$ cat src/rtl/led_matrix_scan.sv
// led_matrix_scan: scans two 16x16 frames (red/green) onto one-hot row and column pins with a blank gap at every row change.
// Latency: frame_start is high 1 cycle after enable is sampled; row 0 drives after 1+BLANK_CYCLES cycles; each row lasts ROW_HOLD cycles.
// Backpressure: none. enable low stops the scan on the next edge. Macro LED_SCAN_DOUBLE_BUFFER_EN selects shadow frames, otherwise the columns read the live inputs.
module led_matrix_scan #(
  parameter int ROW_HOLD     = 1024,
  parameter int BLANK_CYCLES = 8
) (
  input  logic               clk,
  input  logic               reset,
  input  logic               enable,
  input  logic [15:0][15:0]  red_array,
  input  logic [15:0][15:0]  green_array,
  output logic [15:0]        row_out,
  output logic [15:0]        red_col,
  output logic [15:0]        green_col,
  output logic [3:0]         row_idx,
  output logic               frame_start
);

  // Dwell counter width. It must reach ROW_HOLD-1.
  localparam int CW = $clog2(ROW_HOLD);
  localparam logic [CW-1:0] BLANK_LAST = CW'(BLANK_CYCLES - 1);
  localparam logic [CW-1:0] HOLD_LAST  = CW'(ROW_HOLD - 1);
  localparam logic [CW-1:0] CNT_ONE    = CW'(1);

  typedef enum logic [1:0] {
    S_IDLE  = 2'd0,
    S_BLANK = 2'd1,
    S_DRIVE = 2'd2
  } state_t;

  state_t        r_ps;
  logic [3:0]    r_row;
  logic [CW-1:0] r_cnt;

  state_t        w_ns;
  logic [3:0]    w_row_nxt;
  logic [CW-1:0] w_cnt_nxt;

  // Present state, row and dwell counter. Reset and enable-low both return to a clean IDLE.
  always_ff @(posedge clk) begin
    if (reset) begin
      r_ps  <= S_IDLE;
      r_row <= 4'd0;
      r_cnt <= '0;
    end else begin
      r_ps  <= w_ns;
      r_row <= w_row_nxt;
      r_cnt <= w_cnt_nxt;
    end
  end

  // Next-state logic. enable low takes priority over dwell and row advance.
  always_comb begin
    w_ns      = r_ps;
    w_row_nxt = r_row;
    w_cnt_nxt = r_cnt;
    unique case (r_ps)
      S_IDLE: begin
        if (enable) begin
          w_ns      = S_BLANK;
          w_row_nxt = 4'd0;
          w_cnt_nxt = '0;
        end
      end
      S_BLANK: begin
        if (!enable) begin
          w_ns      = S_IDLE;
          w_row_nxt = 4'd0;
          w_cnt_nxt = '0;
        end else begin
          w_cnt_nxt = r_cnt + CNT_ONE;
          if (r_cnt == BLANK_LAST) begin
            w_ns = S_DRIVE;
          end
        end
      end
      S_DRIVE: begin
        if (!enable) begin
          w_ns      = S_IDLE;
          w_row_nxt = 4'd0;
          w_cnt_nxt = '0;
        end else if (r_cnt == HOLD_LAST) begin
          // The row wraps 15 -> 0 naturally through the 4-bit add.
          w_ns      = S_BLANK;
          w_cnt_nxt = '0;
          w_row_nxt = r_row + 4'd1;
        end else begin
          w_cnt_nxt = r_cnt + CNT_ONE;
        end
      end
      default: begin
        w_ns      = S_IDLE;
        w_row_nxt = 4'd0;
        w_cnt_nxt = '0;
      end
    endcase
  end

  logic [15:0] w_red_row;
  logic [15:0] w_green_row;

`ifdef LED_SCAN_DOUBLE_BUFFER_EN
  logic [15:0][15:0] r_red_shadow;
  logic [15:0][15:0] r_green_shadow;
  logic              w_latch;

  // The shadows load when scanning starts and again on the edge where row 15 wraps to row 0.
  // The input value present on that edge is the one captured.
  assign w_latch = enable &&
                   ((r_ps == S_IDLE) ||
                    ((r_ps == S_DRIVE) && (r_cnt == HOLD_LAST) && (r_row == 4'd15)));

  // Shadow frames. They hold a full frame steady so one scan never mixes two frames.
  always_ff @(posedge clk) begin
    if (reset) begin
      r_red_shadow   <= '0;
      r_green_shadow <= '0;
    end else if (w_latch) begin
      r_red_shadow   <= red_array;
      r_green_shadow <= green_array;
    end
  end

  assign w_red_row   = r_red_shadow[r_row];
  assign w_green_row = r_green_shadow[r_row];
`else
  // Live mode: the columns follow the inputs directly, so a mid-frame change shows on the next drive cycle.
  assign w_red_row   = red_array[r_row];
  assign w_green_row = green_array[r_row];
`endif

  // Output decode. Only DRIVE lights the pins. row_idx tracks the row outside IDLE.
  always_comb begin
    row_out     = 16'h0000;
    red_col     = 16'h0000;
    green_col   = 16'h0000;
    row_idx     = 4'd0;
    frame_start = 1'b0;
    unique case (r_ps)
      S_BLANK: begin
        row_idx     = r_row;
        frame_start = (r_row == 4'd0) && (r_cnt == '0);
      end
      S_DRIVE: begin
        row_idx   = r_row;
        row_out   = 16'h0001 << r_row;
        red_col   = w_red_row;
        green_col = w_green_row;
      end
      default: begin
        row_idx = 4'd0;
      end
    endcase
  end

endmodule

$ cat config.mk
export PLATFORM = asap7
export DESIGN_NAME = led_matrix_scan
export DESIGN_NICKNAME = d
export VERILOG_FILES = /design/src/rtl/led_matrix_scan.sv
export SDC_FILE = /design/constraint.sdc
export NUM_CORES = 1
export LEC_CHECK = 0
export BUFFER_PORTS_ARGS = -buffer_cell BUFx2_ASAP7_75t_R
export CAP_MARGIN = 40
export CELL_PAD_IN_SITES_DETAIL_PLACEMENT = 1
export CELL_PAD_IN_SITES_GLOBAL_PLACEMENT = 1
export CORE_MARGIN = 2.5
export CORE_UTILIZATION = 26
export CORNER = TC
export DETAILED_ROUTE_END_ITERATION = 8
export PLACE_DENSITY = 0.81
export SLEW_MARGIN = 20
export SYNTH_ARGS = -nofsm -noshare
export SYNTH_HDL_FRONTEND = slang
export SYNTH_SLANG_ARGS = --single-unit
export TNS_END_PERCENT = 10
$ cat constraint.sdc
# times in ps, capacitances in fF
create_clock -name clk -period 350 [get_ports clk]
set_input_delay 35 -clock clk [delete_from_list [all_inputs] [get_ports clk]]
set_output_delay 35 -clock clk [all_outputs]
set_load 2 [all_outputs]
# == Word level (Yosys, flattened, before mapping) ==
# Cells that the tools add are included.
# classes
add_sub_neg,2
order_cmp,1
eq_ne,8
shift,1
n_mux,25
n_reduce_logical,7
# op_table
op,n
binary-select mux 16 bit (select 4 bit),2
two-way mux 16 bit,5
two-way mux 10 bit,4
one-hot mux 10 bit (3 select lines),1
two-way mux 4 bit,5
"<< shifter 1 x 4 -> 16 bit, first input constant",1
one-hot mux 4 bit (3 select lines),1
"adder 10 x 1 -> 10 bit, second input constant",1
"equality test 10 bit, second input constant",1
"equality test 10 x 3 -> 1 bit, second input constant",1
logical NOT 10 bit,1
two-way mux 2 bit,5
"!= test 3 bit, second input constant",2
one-hot mux 2 bit (3 select lines),1
AND reduction 3 bit,2
"less-than comparator 4 x 5 -> 1 bit, second input constant",1
"adder 4 x 1 -> 4 bit, second input constant",1
logical NOT 4 bit,1
"!= test 2 bit, second input constant",2
"equality test 2 x 1 -> 1 bit, second input constant",1
"equality test 2 bit, second input constant",1
logical NOT 2 bit,1
OR reduction 2 bit,1
logical AND 1 bit,1
two-way mux 1 bit,1
# totals
regBits,16
in_bits,515

# == Logic depth before layout (Yosys ltp) ==
# Gate-level depths: netlist of run 1.
# logic_depth
depth_word,4
ltp_mapped,8
depth_no_buf,5

# == Least setup slack after synthesis of run 1 ==
# Ideal clock, no wire load.
# synth_path
path_type,reg-to-output
start,register r_row[1]
end,output green_col[14]
arrival_ps,247.6
slack_ps,67.4
path_stages_with_launch,8
path_buffers,2
path_cell_list,DFFHQNx1 > BUFx12f > BUFx3 > OR2x2 > OA211x2 > AO21x1 > OR3x1 > AO32x1
# synth_between
elab_chain_cells,3
# synth_lines
item,line,source
"start, declared",33,logic [3:0] r_row;
"start signal, assigned",48,r_row <= w_row_nxt;
binary-select mux 16 bit (select 4 bit),130,assign w_green_row = green_array[r_row];
two-way mux 16 bit (implied by the code),130,
two-way mux 16 bit,140,unique case (r_ps)
"end, declared",15,"output logic [15:0] green_col,"
# No other way between the ends. The select of a mux whose other input is x is not followed.

# == Worst setup path in the final report of run 1 ==
# layout_path
start,register r_row[1]
end,output red_col[4]
# layout_between
elab_chain_cells,3
# layout_lines
item,line,source
binary-select mux 16 bit (select 4 bit),129,assign w_red_row = red_array[r_row];
two-way mux 16 bit (implied by the code),129,
two-way mux 16 bit,140,
"end, declared",14,"output logic [15:0] red_col,"
# No other way between the ends. The select of a mux whose other input is x is not followed.

==> results of run 1 <==
==> cells by family (layout without fill, tap and decap cells) <==
family	count (synthesis)	after routing
buf+inv	109	623
xor+xnor	9	9
compound gates	437	437
simple gates	249	249
flops	16	16
==> registers in the layout (all words and copies together) (netlist names) <==
signal and cells:
r_row 4, r_cnt 10, r_ps 2
==> what timing repair did <==
item	4_1_cts	5_1_grt
hold buffers	1	0
resized for setup	23	25
endpoints found under the setup margin	32	36
hold endpoints to repair	1	0
pin swaps	0	8
gates cloned	1	2
setup buffers	1	1
==> metrics by stage <==
step / cells / total power [uW] / hold WS (ps) / TNS (ps)
2_1_floorplan: 820 / 156 / 29.7 / 0
3_3_place_gp: 1454 / 277 / 53.6 / 0
3_5_place_dp: 1454 / 279 / 53.7 / 0
4_1_cts: 1461 / 315 / 14.4 / -1372
5_1_grt: 1464 / 327 / 15.1 / -1734
6_report: 1464 / 316 / 15.0 / -1414
==> metal layers <==
metal  vias to the layer above  track usage  wire [um]
M7                           -            0          0
M6                           0            0          0
M5                           0       0.0914        732
M4                         375        0.120       1280
M3                        1280        0.198       2110
M2                        5946        0.225       1770
M1                        4193            -          -
==> synthesized netlist by cell type (4+ instances only) <==
cell type and instances:
NOR2x1 4, AND4x1 4, INVx1 9, AO21x1 230, AO22x1 8, BUFx4f 6, OR4x1 15, AND3x1 47
OA211x2 47, AND2x2 110, OA21x2 37, XOR2x2 5, OR3x1 18, DFFHQNx1 16, AO221x1 75, BUFx3 10
AO32x1 34, OR2x2 46, XNOR2x2 4, BUFx2 77
==> cell type report <==
cell class | count | area (um^2)
fillers | 2344 | 185
multi-input cells | 695 | 69.9
repair buffers | 609 | 48.7
flip-flops and latches | 16 | 4.72
well taps | 130 | 3.79
inverters | 10 | 0.539
clock buffers | 4 | 0.379
==> worst reg2reg max path, stage delays in order, from the launching register on <==
cell	delay, ps
DFFHQNx1	73
OR4x1	59
OR3x1	48
OA211x2	37
AO21x1	22
OA21x2	24
==> path summary, 6_finish.rpt <==
check / cells after the start / slack, ps / from / to
min: 3 / 15 / reset / r_row[3]
min reg2reg: 2 / 76 / r_cnt[2] / r_cnt[2]
max: 8 / -54 / r_row[1] / red_col[4]
max reg2reg: 5 / 83 / r_cnt[0] / r_row[1]
==> where the power goes <==
| part | switching [uW] | total, uW | leakage (uW) | internal (uW) |
|---|---|---|---|---|
| sequential | 3.58 | 60.0 | 0.00373 | 56.4 |
| combinational | 74.1 | 219 | 0.128 | 145 |
| clock | 18.0 | 36.3 | 0.000426 | 18.3 |
==> run_results.csv, run 1 <==
group,metric,value,unit
synthesis,yosys.area.top_type,"AO21x1",
clock_tree,cts_max_level,1,
synthesis,yosys-top-cells-area,"AO21x1 24%, AO221x1 13%, AND2x2 12%",
worst_setup_path,crit_type,"reg2out",
sta,skew,2.56,ps
global_route,grt_first_pass_wirelength,7830,um
layout,areaGrowthSynthToFinish,53.6,%
synthesis,yosysTopAreaCellShare,0.242,
drt,first_pass_iters,4,
run_status,violations,"negative setup slack",
synthesis,synth-compound-area-share,0.553,
global_route,grt_use_total,0.126,
clock_tree,cts_made_buffers,3,
sta,fin_crit_sh,1.15,
layout,mostFrequentLayoutCells,"554 x BUFx2, 230 x AO21x1, 108 x AND2x2",
synthesis,synth.distinct_cells,28,
die,num_rows,65,
die,die_x,22.9,um
layout,fin_nets,1850,
worst_setup_path,cp_common_cell,"BUFx3",
sta,finalSetupViolations,32,
layout,layout_commonest_cell,"BUFx2",
layout,drive_above_1_share,0.652,
synthesis,synth_ff_type,"DFFHQNx1",
power,vdd_drop_max,1080,uV
synthesis,synth-xor-area-share,0.0173,
run_status,status,"finished with violations",
synthesis,synth-seq-cells,16,
synthesis,yosysWarnings,1,
synthesis,yosysSeqAreaShare,0.0560,
drt,viasPerCell,8.06,
clock_tree,cts.sinks,16,
worst_setup_path,end_kind,"output pin",
drt,ant_nets,0,
place,dp_slack,3.72,ps
place,place_area,125,um^2
global_route,grt_max_degree,77,
die,die_h,22.9,um
drt,drcViolationCount,0,
die,core_area,313,um^2
place,gp_congestion,0.668,
place,place.port_buffers,567,
die,ioPinCount,568,
drt,drt_wl_total,5890,um
worst_setup_path,cp_max_fo,7,
synthesis,synthCells,820,
layout,antenna_cells,0,
place,dp_hpwl,4950,um
worst_setup_path,slowest_stage,"DFFHQNx3",
job,drv_cap,0,
layout,utilization,0.409,
drt,initialDrtViolationCount,368,
synthesis,ys_async_sr_fraction,0,
clock_tree,cts_tree,"built",
worst_setup_path,critical_path_buf_inv_count,3,
synthesis,syn_nets,1335,
global_route,grt_overflow,0,
power,cellPowerDensity,2470,mW/mm^2
sta,slew_headroom,0.451,
clock_tree,clockBufferDepth,2,
sta,rsz0062_at_grt,"yes",
worst_setup_path,cp_top_family,"compound AO/OA/AOI/OAI gates",
clock_tree,insertion_delay,51,ps
clock_tree,clk_pin_slew,20,ps
sta,fin_ws,-53.9,ps
synthesis,synth.avg_cell_area,0.102,um^2
worst_setup_path,start_kind,"flop",
worst_setup_path,slowest_delay,88,ps
drt,num_vias,11800,
die,start_util,0.266,
drt,wl_per_cell,4.02,um
sta,max_freq,2.48,GHz
sta,layout_min_cycle_time,404,ps
clock_tree,ctsRootBufferMaster,"BUFx4",
synthesis,yosys.area_share.simple,0.267,
sta,tightestPinTransition,176,ps
worst_setup_path,cp_data_required_time,315,ps
global_route,grt_pass1_vias,11200,
synthesis,synthAdderAreaFrac,0,
sta,hold_viol_final,0,
sta,slew_viol_final,0,
synthesis,synth_comb_area_leader,"compound AO/OA/AOI/OAI gates",
die,die_area,524,um^2
layout,design_area,128,um^2
synthesis,syn_area,83.3,um^2
power,leakage,0.132,uW
min_path,hold_path.class,"in2reg",
worst_setup_path,cp_data_arrival_time,369,ps
worst_setup_path,crit_chain,"BUFx12f, BUFx3, OR2x2, OA211x2, OR4x1, OA21x2, AO32x1, BUFx3",
No activity file was read; power rests on OpenSTA's default activity.
==> inputs of run 2 (changes only) <==
--- a/config.mk
+++ b/config.mk
@@ -10,7 +10,7 @@
 export CELL_PAD_IN_SITES_DETAIL_PLACEMENT = 1
 export CELL_PAD_IN_SITES_GLOBAL_PLACEMENT = 1
 export CORE_MARGIN = 2.5
-export CORE_UTILIZATION = 26
+export CORE_UTILIZATION = 25
 export CORNER = TC
 export DETAILED_ROUTE_END_ITERATION = 8
 export PLACE_DENSITY = 0.81
==> constraint.sdc (replaced) <==
# times in ps, capacitances in fF
create_clock -name clk -period 365 [get_ports clk]
set_input_delay 36.5 -clock clk [delete_from_list [all_inputs] [get_ports clk]]
set_output_delay 36.5 -clock clk [all_outputs]
set_load 2 [all_outputs]
==> run_results.csv, run 2 (synthesized netlist as in run 1, its figures left out) <==
group,metric,value,unit
layout,largest_reg_flops,10,
layout,top_register,"r_cnt",
layout,fin_nets,1875,
die,die_area,541,um^2
worst_setup_path,cp_max_fo,32,
sta,rsz0062_at_grt,"yes",
power,leakage,0.142,uW
die,start_util,0.257,
place,placed_cells,1460,
clock_tree,clk_pin_slew,20,ps
layout,layout_commonest_cell,"BUFx2",
sta,slew_headroom,0.628,
worst_setup_path,cp_data_required_time,329,ps
layout,top_regs,"r_cnt x10, r_row x4, r_ps x2",
drt,drt_wl_total,6060,um
clock_tree,insertion_delay,52,ps
die,num_rows,66,
die,ioPinCount,568,
sta,hold_viol_final,0,
drt,num_vias,12300,
global_route,grt_first_pass_wirelength,7890,um
sta,max_freq,2.44,GHz
global_route,grt_use_total,0.124,
worst_setup_path,cp_data_arrival_time,374,ps
layout,antenna_cells,0,
die,die_x,23.3,um
run_status,status,"finished with violations",
sta,fin_ws,-45.5,ps
worst_setup_path,end_kind,"output pin",
worst_setup_path,crit_type,"reg2out",
die,core_area,324,um^2
drt,initialDrtViolationCount,424,
layout,stdcell_count,1491,
sta,finalSetupViolations,32,
clock_tree,cts_max_level,1,
sta,layout_min_cycle_time,410,ps
min_path,hold_path.class,"in2reg",
sta,fin_crit_sh,1.12,
global_route,grt_pass1_vias,11300,
drt,dr_wl_m4,1300,um
clock_tree,cts.sinks,16,
global_route,grt_max_degree,55,
drt,routedLengthm2,1830,um
power,cellPowerDensity,2340,mW/mm^2
clock_tree,ctsRootBufferMaster,"BUFx4",
run_status,violations,"negative setup slack",
layout,areaGrowthSynthToFinish,57.9,%
sta,tightestPinTransition,119,ps
drt,wl_m3,2200,um
layout,mostFrequentLayoutCells,"548 x BUFx2, 230 x AO21x1, 107 x AND2x2",
place,gp_congestion,0.633,
worst_setup_path,start_kind,"flop",
drt,drcViolationCount,0,
job,drv_cap,0,
layout,drive_above_1_share,0.659,
drt,viasPerCell,8.26,
layout,utilization,0.406,
drt,first_pass_iters,4,
clock_tree,cts_tree,"built",
sta,slew_viol_final,0,
drt,ant_nets,0,
place,dp_hpwl,4990,um
global_route,grt_overflow,0,
clock_tree,clockBufferDepth,2,
clock_tree,cts_made_buffers,3,
place,place.port_buffers,567,
drt,wl_per_cell,4.06,um
power,vdd_drop_max,1030,uV
sta,skew,2.60,ps
die,die_h,23.3,um
run 2: changes by cell type in the layout (fill, tap and decap cells not counted), sizes merged:
| cell | before | now |
|---|---|---|
| BUF | 613 | 638 |
run 2: cell type report:
cell class              instances  area, um^2
inverters                      10       0.539
clock buffers                   4       0.423
repair buffers                634        52.1
multi-input cells             695        69.9
well taps                     132        3.85
flip-flops and latches         16        4.72
fillers                      2386         193
run 2: path summary, 6_finish.rpt:
path	start	endpoint	slack, ps	cells after the start
hold / removal	reset	r_row[3]	18	3
hold reg to reg	r_cnt[2]	r_cnt[2]	77	2
setup / recovery	r_row[1]	red_col[11]	-45	8
setup reg to reg	r_row[0]	r_row[0]	95	6
run 2: power by group:
group          total [uW]  leakage (uW)  internal, uW  switching [uW]
Sequential           56.8       0.00373          54.1            2.73
Clock                37.5      0.000495          19.9            17.7
Combinational         214         0.137           140            73.5
Total                 308         0.142           214            93.8
run 2: critical path, cell delays in order (launching register included):
cell	delay, ps
DFFHQNx3	74
BUFx12f	28
INVx6	18
AND2x2	29
BUFx6f	24
AO221x1	50
OA21x2	28
AO32x1	26
BUFx2	23
run 2: per-stage QoR:
stage,total power (uW),worst slack (ps),cell area (um^2),hold WS (ps),setup TNS (ps)
after global routing,318,-50.9,132,18.7,-1469
after detailed placement,269,4.65,125,55.9,0
after floorplan,150,80.9,83.3,31.2,0
after global placement,267,5.84,125,55.4,0
final,308,-45.5,132,17.8,-1194
after CTS,307,-39.1,130,16.6,-1108
run 2: what timing repair did:
action                                  CTS  global route
pin swaps                                 5            10
gates cloned                              6             3
resized for setup                        48            20
setup buffers                            11             6
endpoints found under the setup margin   32            32
hold buffers                              1             0
endpoints found under the hold margin     1             0
run 2: routing by layer:
layer  vias up  share of wire  track usage
M4         379           0.22        0.113
M5           2           0.12       0.0816
M1        4243              -            -
M6           0              0            0
M2        6284           0.30        0.229
M7           -              0            0
M3        1414           0.36        0.197
==> inputs of run 3 (changes only) <==
--- a/config.mk
+++ b/config.mk
@@ -6,14 +6,12 @@
 export NUM_CORES = 1
 export LEC_CHECK = 0
 export BUFFER_PORTS_ARGS = -buffer_cell BUFx2_ASAP7_75t_R
-export CAP_MARGIN = 40
-export CELL_PAD_IN_SITES_DETAIL_PLACEMENT = 1
-export CELL_PAD_IN_SITES_GLOBAL_PLACEMENT = 1
 export CORE_MARGIN = 2.5
-export CORE_UTILIZATION = 25
+export CORE_UTILIZATION = 26
 export CORNER = TC
 export DETAILED_ROUTE_END_ITERATION = 8
-export PLACE_DENSITY = 0.81
+export PLACE_DENSITY = 0.61
+export SETUP_SLACK_MARGIN = 2.0
 export SLEW_MARGIN = 20
 export SYNTH_ARGS = -nofsm -noshare
 export SYNTH_HDL_FRONTEND = slang
==> run_results.csv, run 3 (synthesized netlist as in run 1, its figures left out) <==
group,metric,value,unit
worst_setup_path,critical_path_buf_inv_count,3,
worst_setup_path,reg2reg_to,"r_row[0]",
worst_setup_path,ff2ff_setup_slack,90,ps
layout,design_area,129,um^2
layout,antenna_cells,0,
sta,skew,3.34,ps
place,place_area,125,um^2
place,place.port_buffers,567,
global_route,grt_max_degree,77,
clock_tree,insertion_delay,52,ps
drt,drt_wl_total,5690,um
sta,hold_ws,15.6,ps
layout,utilization,0.412,
worst_setup_path,end_kind,"output pin",
sta,final.setup.tns,-948,ps
worst_setup_path,r2r_start,"r_row[0]",
global_route,grt_first_pass_wirelength,7490,um
clock_tree,cts.sinks,16,
run_status,violations,"negative setup slack",
clock_tree,cts_made_buffers,3,
die,die_h,22.9,um
layout,mostFrequentLayoutCells,"546 x BUFx2, 230 x AO21x1, 104 x AND2x2",
place,gp_congestion,0.672,
sta,slew_headroom,0.596,
sta,fin_ws,-38.8,ps
run_status,status,"finished with violations",
layout,areaGrowthSynthToFinish,54.6,%
worst_setup_path,cp_data_required_time,329,ps
drt,wl_per_cell,3.87,um
layout,drive_above_1_share,0.654,
worst_setup_path,reg2regPathDepth,6,
worst_setup_path,start_kind,"flop",
drt,ant_nets,0,
die,ioPinCount,568,
sta,tightestPinTransition,129,ps
global_route,grt_pass1_vias,10500,
die,num_rows,65,
drt,initialDrtViolationCount,416,
worst_setup_path,cp_data_arrival_time,367,ps
worst_setup_path,slowest_stage,"DFFHQNx3",
worst_setup_path,slowest_delay,90,ps
layout,layout_commonest_cell,"BUFx2",
drt,viasPerCell,7.92,
worst_setup_path,crit_chain,"BUFx12f, BUFx12f, OR2x2, OA211x2, OR4x1, OA21x2, AO32x1, BUFx3",
min_path,hold_path.class,"in2reg",
min_path,hold_depth,3,
power,vdd_drop_max,1030,uV
clock_tree,cts_max_level,1,
job,drv_cap,0,
worst_setup_path,cp_max_fo,8,
sta,rsz0062_at_grt,"yes",
global_route,grt_overflow,0,
worst_setup_path,crit_type,"reg2out",
sta,fin_crit_sh,1.11,
die,core_area,313,um^2
global_route,grt_use_total,0.120,
clock_tree,clk_pin_slew,22,ps
sta,slew_viol_final,0,
layout,stdcell_count,1472,
layout,fin_nets,1858,
die,die_area,524,um^2
sta,max_freq,2.48,GHz
die,start_util,0.266,
die,die_x,22.9,um
worst_setup_path,cp_top_family,"flip-flops",
clock_tree,cts_tree,"built",
place,dp_hpwl,4790,um
worst_setup_path,cp.depth,8,
min_path,hp-start,"reset",
layout,largest_reg_flops,10,
drt,drcViolationCount,0,
sta,layout_min_cycle_time,404,ps
min_path,whs_endpoint,"r_row[3]",
drt,num_vias,11700,
sta,hold_viol_final,0,
power,leakage,0.134,uW
power,cellPowerDensity,2360,mW/mm^2
layout,top_regs,"r_cnt x10, r_row x4, r_ps x2",
sta,finalSetupViolations,32,
worst_setup_path,cp_common_cell,"BUFx12f",
layout,top_register,"r_cnt",
clock_tree,ctsRootBufferMaster,"BUFx4",
place,placed_cells,1457,
drt,first_pass_iters,4,
clock_tree,clockBufferDepth,2,
-- run 3: layout make-up --
type                       instances  area (um^2)
clock buffer                       4        0.379
fill                            1747          184
inverter                          10        0.569
multi-input combinational        695         70.1
sequential                        16         4.72
tap                              130         3.79
timing repair buffer             617         49.2
-- run 3: how the worst max path moves through the flow --
stage          startpoint            end  slack, ps
2_1_floorplan    r_row[1]  green_col[14]         81
3_3_place_gp     r_row[1]     red_col[0]         17
3_5_place_dp     r_row[1]     red_col[0]         13
4_1_cts          r_row[1]   green_col[0]        -35
5_1_grt          r_row[1]     red_col[5]        -45
6_report         r_row[1]   green_col[9]        -39
-- run 3: routing by layer --
layer,wire (um),vias to the layer above,track usage
M2,1800,5826,0.224
M3,2010,1272,0.183
M7,0,-,0
M4,1200,350,0.112
M5,681,4,0.0855
M1,-,4209,-
M6,0,0,0
-- run 3: through the flow --
step                setup slack (ps)  total power [uW]
floorplan                       80.9               150
global placement                16.8               267
detailed placement              13.0               267
CTS                            -35.4               303
global route                   -45.3               315
finish                         -38.8               304
-- run 3: report_power, final --
part / internal [uW] / leakage [uW] / switching, uW / total, uW
Sequential: 54.1 / 0.00373 / 3.54 / 57.6
Clock: 17.6 / 0.000426 / 18.2 / 35.8
Combinational: 140 / 0.129 / 71.0 / 211
-- run 3: worst min-delay path, delay by kind of cell --
kind / cells / cell delay (ps)
compound gates: 1 / 10
buf+inv: 2 / 36
-- run 3: what timing repair did --
item / in CTS / in global routing
endpoints found under the hold margin: 1 / 0
pin swaps: 3 / 6
setup buffers: 1 / 5
endpoints found under the setup margin: 32 / 32
gates resized for setup: 33 / 27
hold buffers: 1 / 0
cloned: 0 / 4
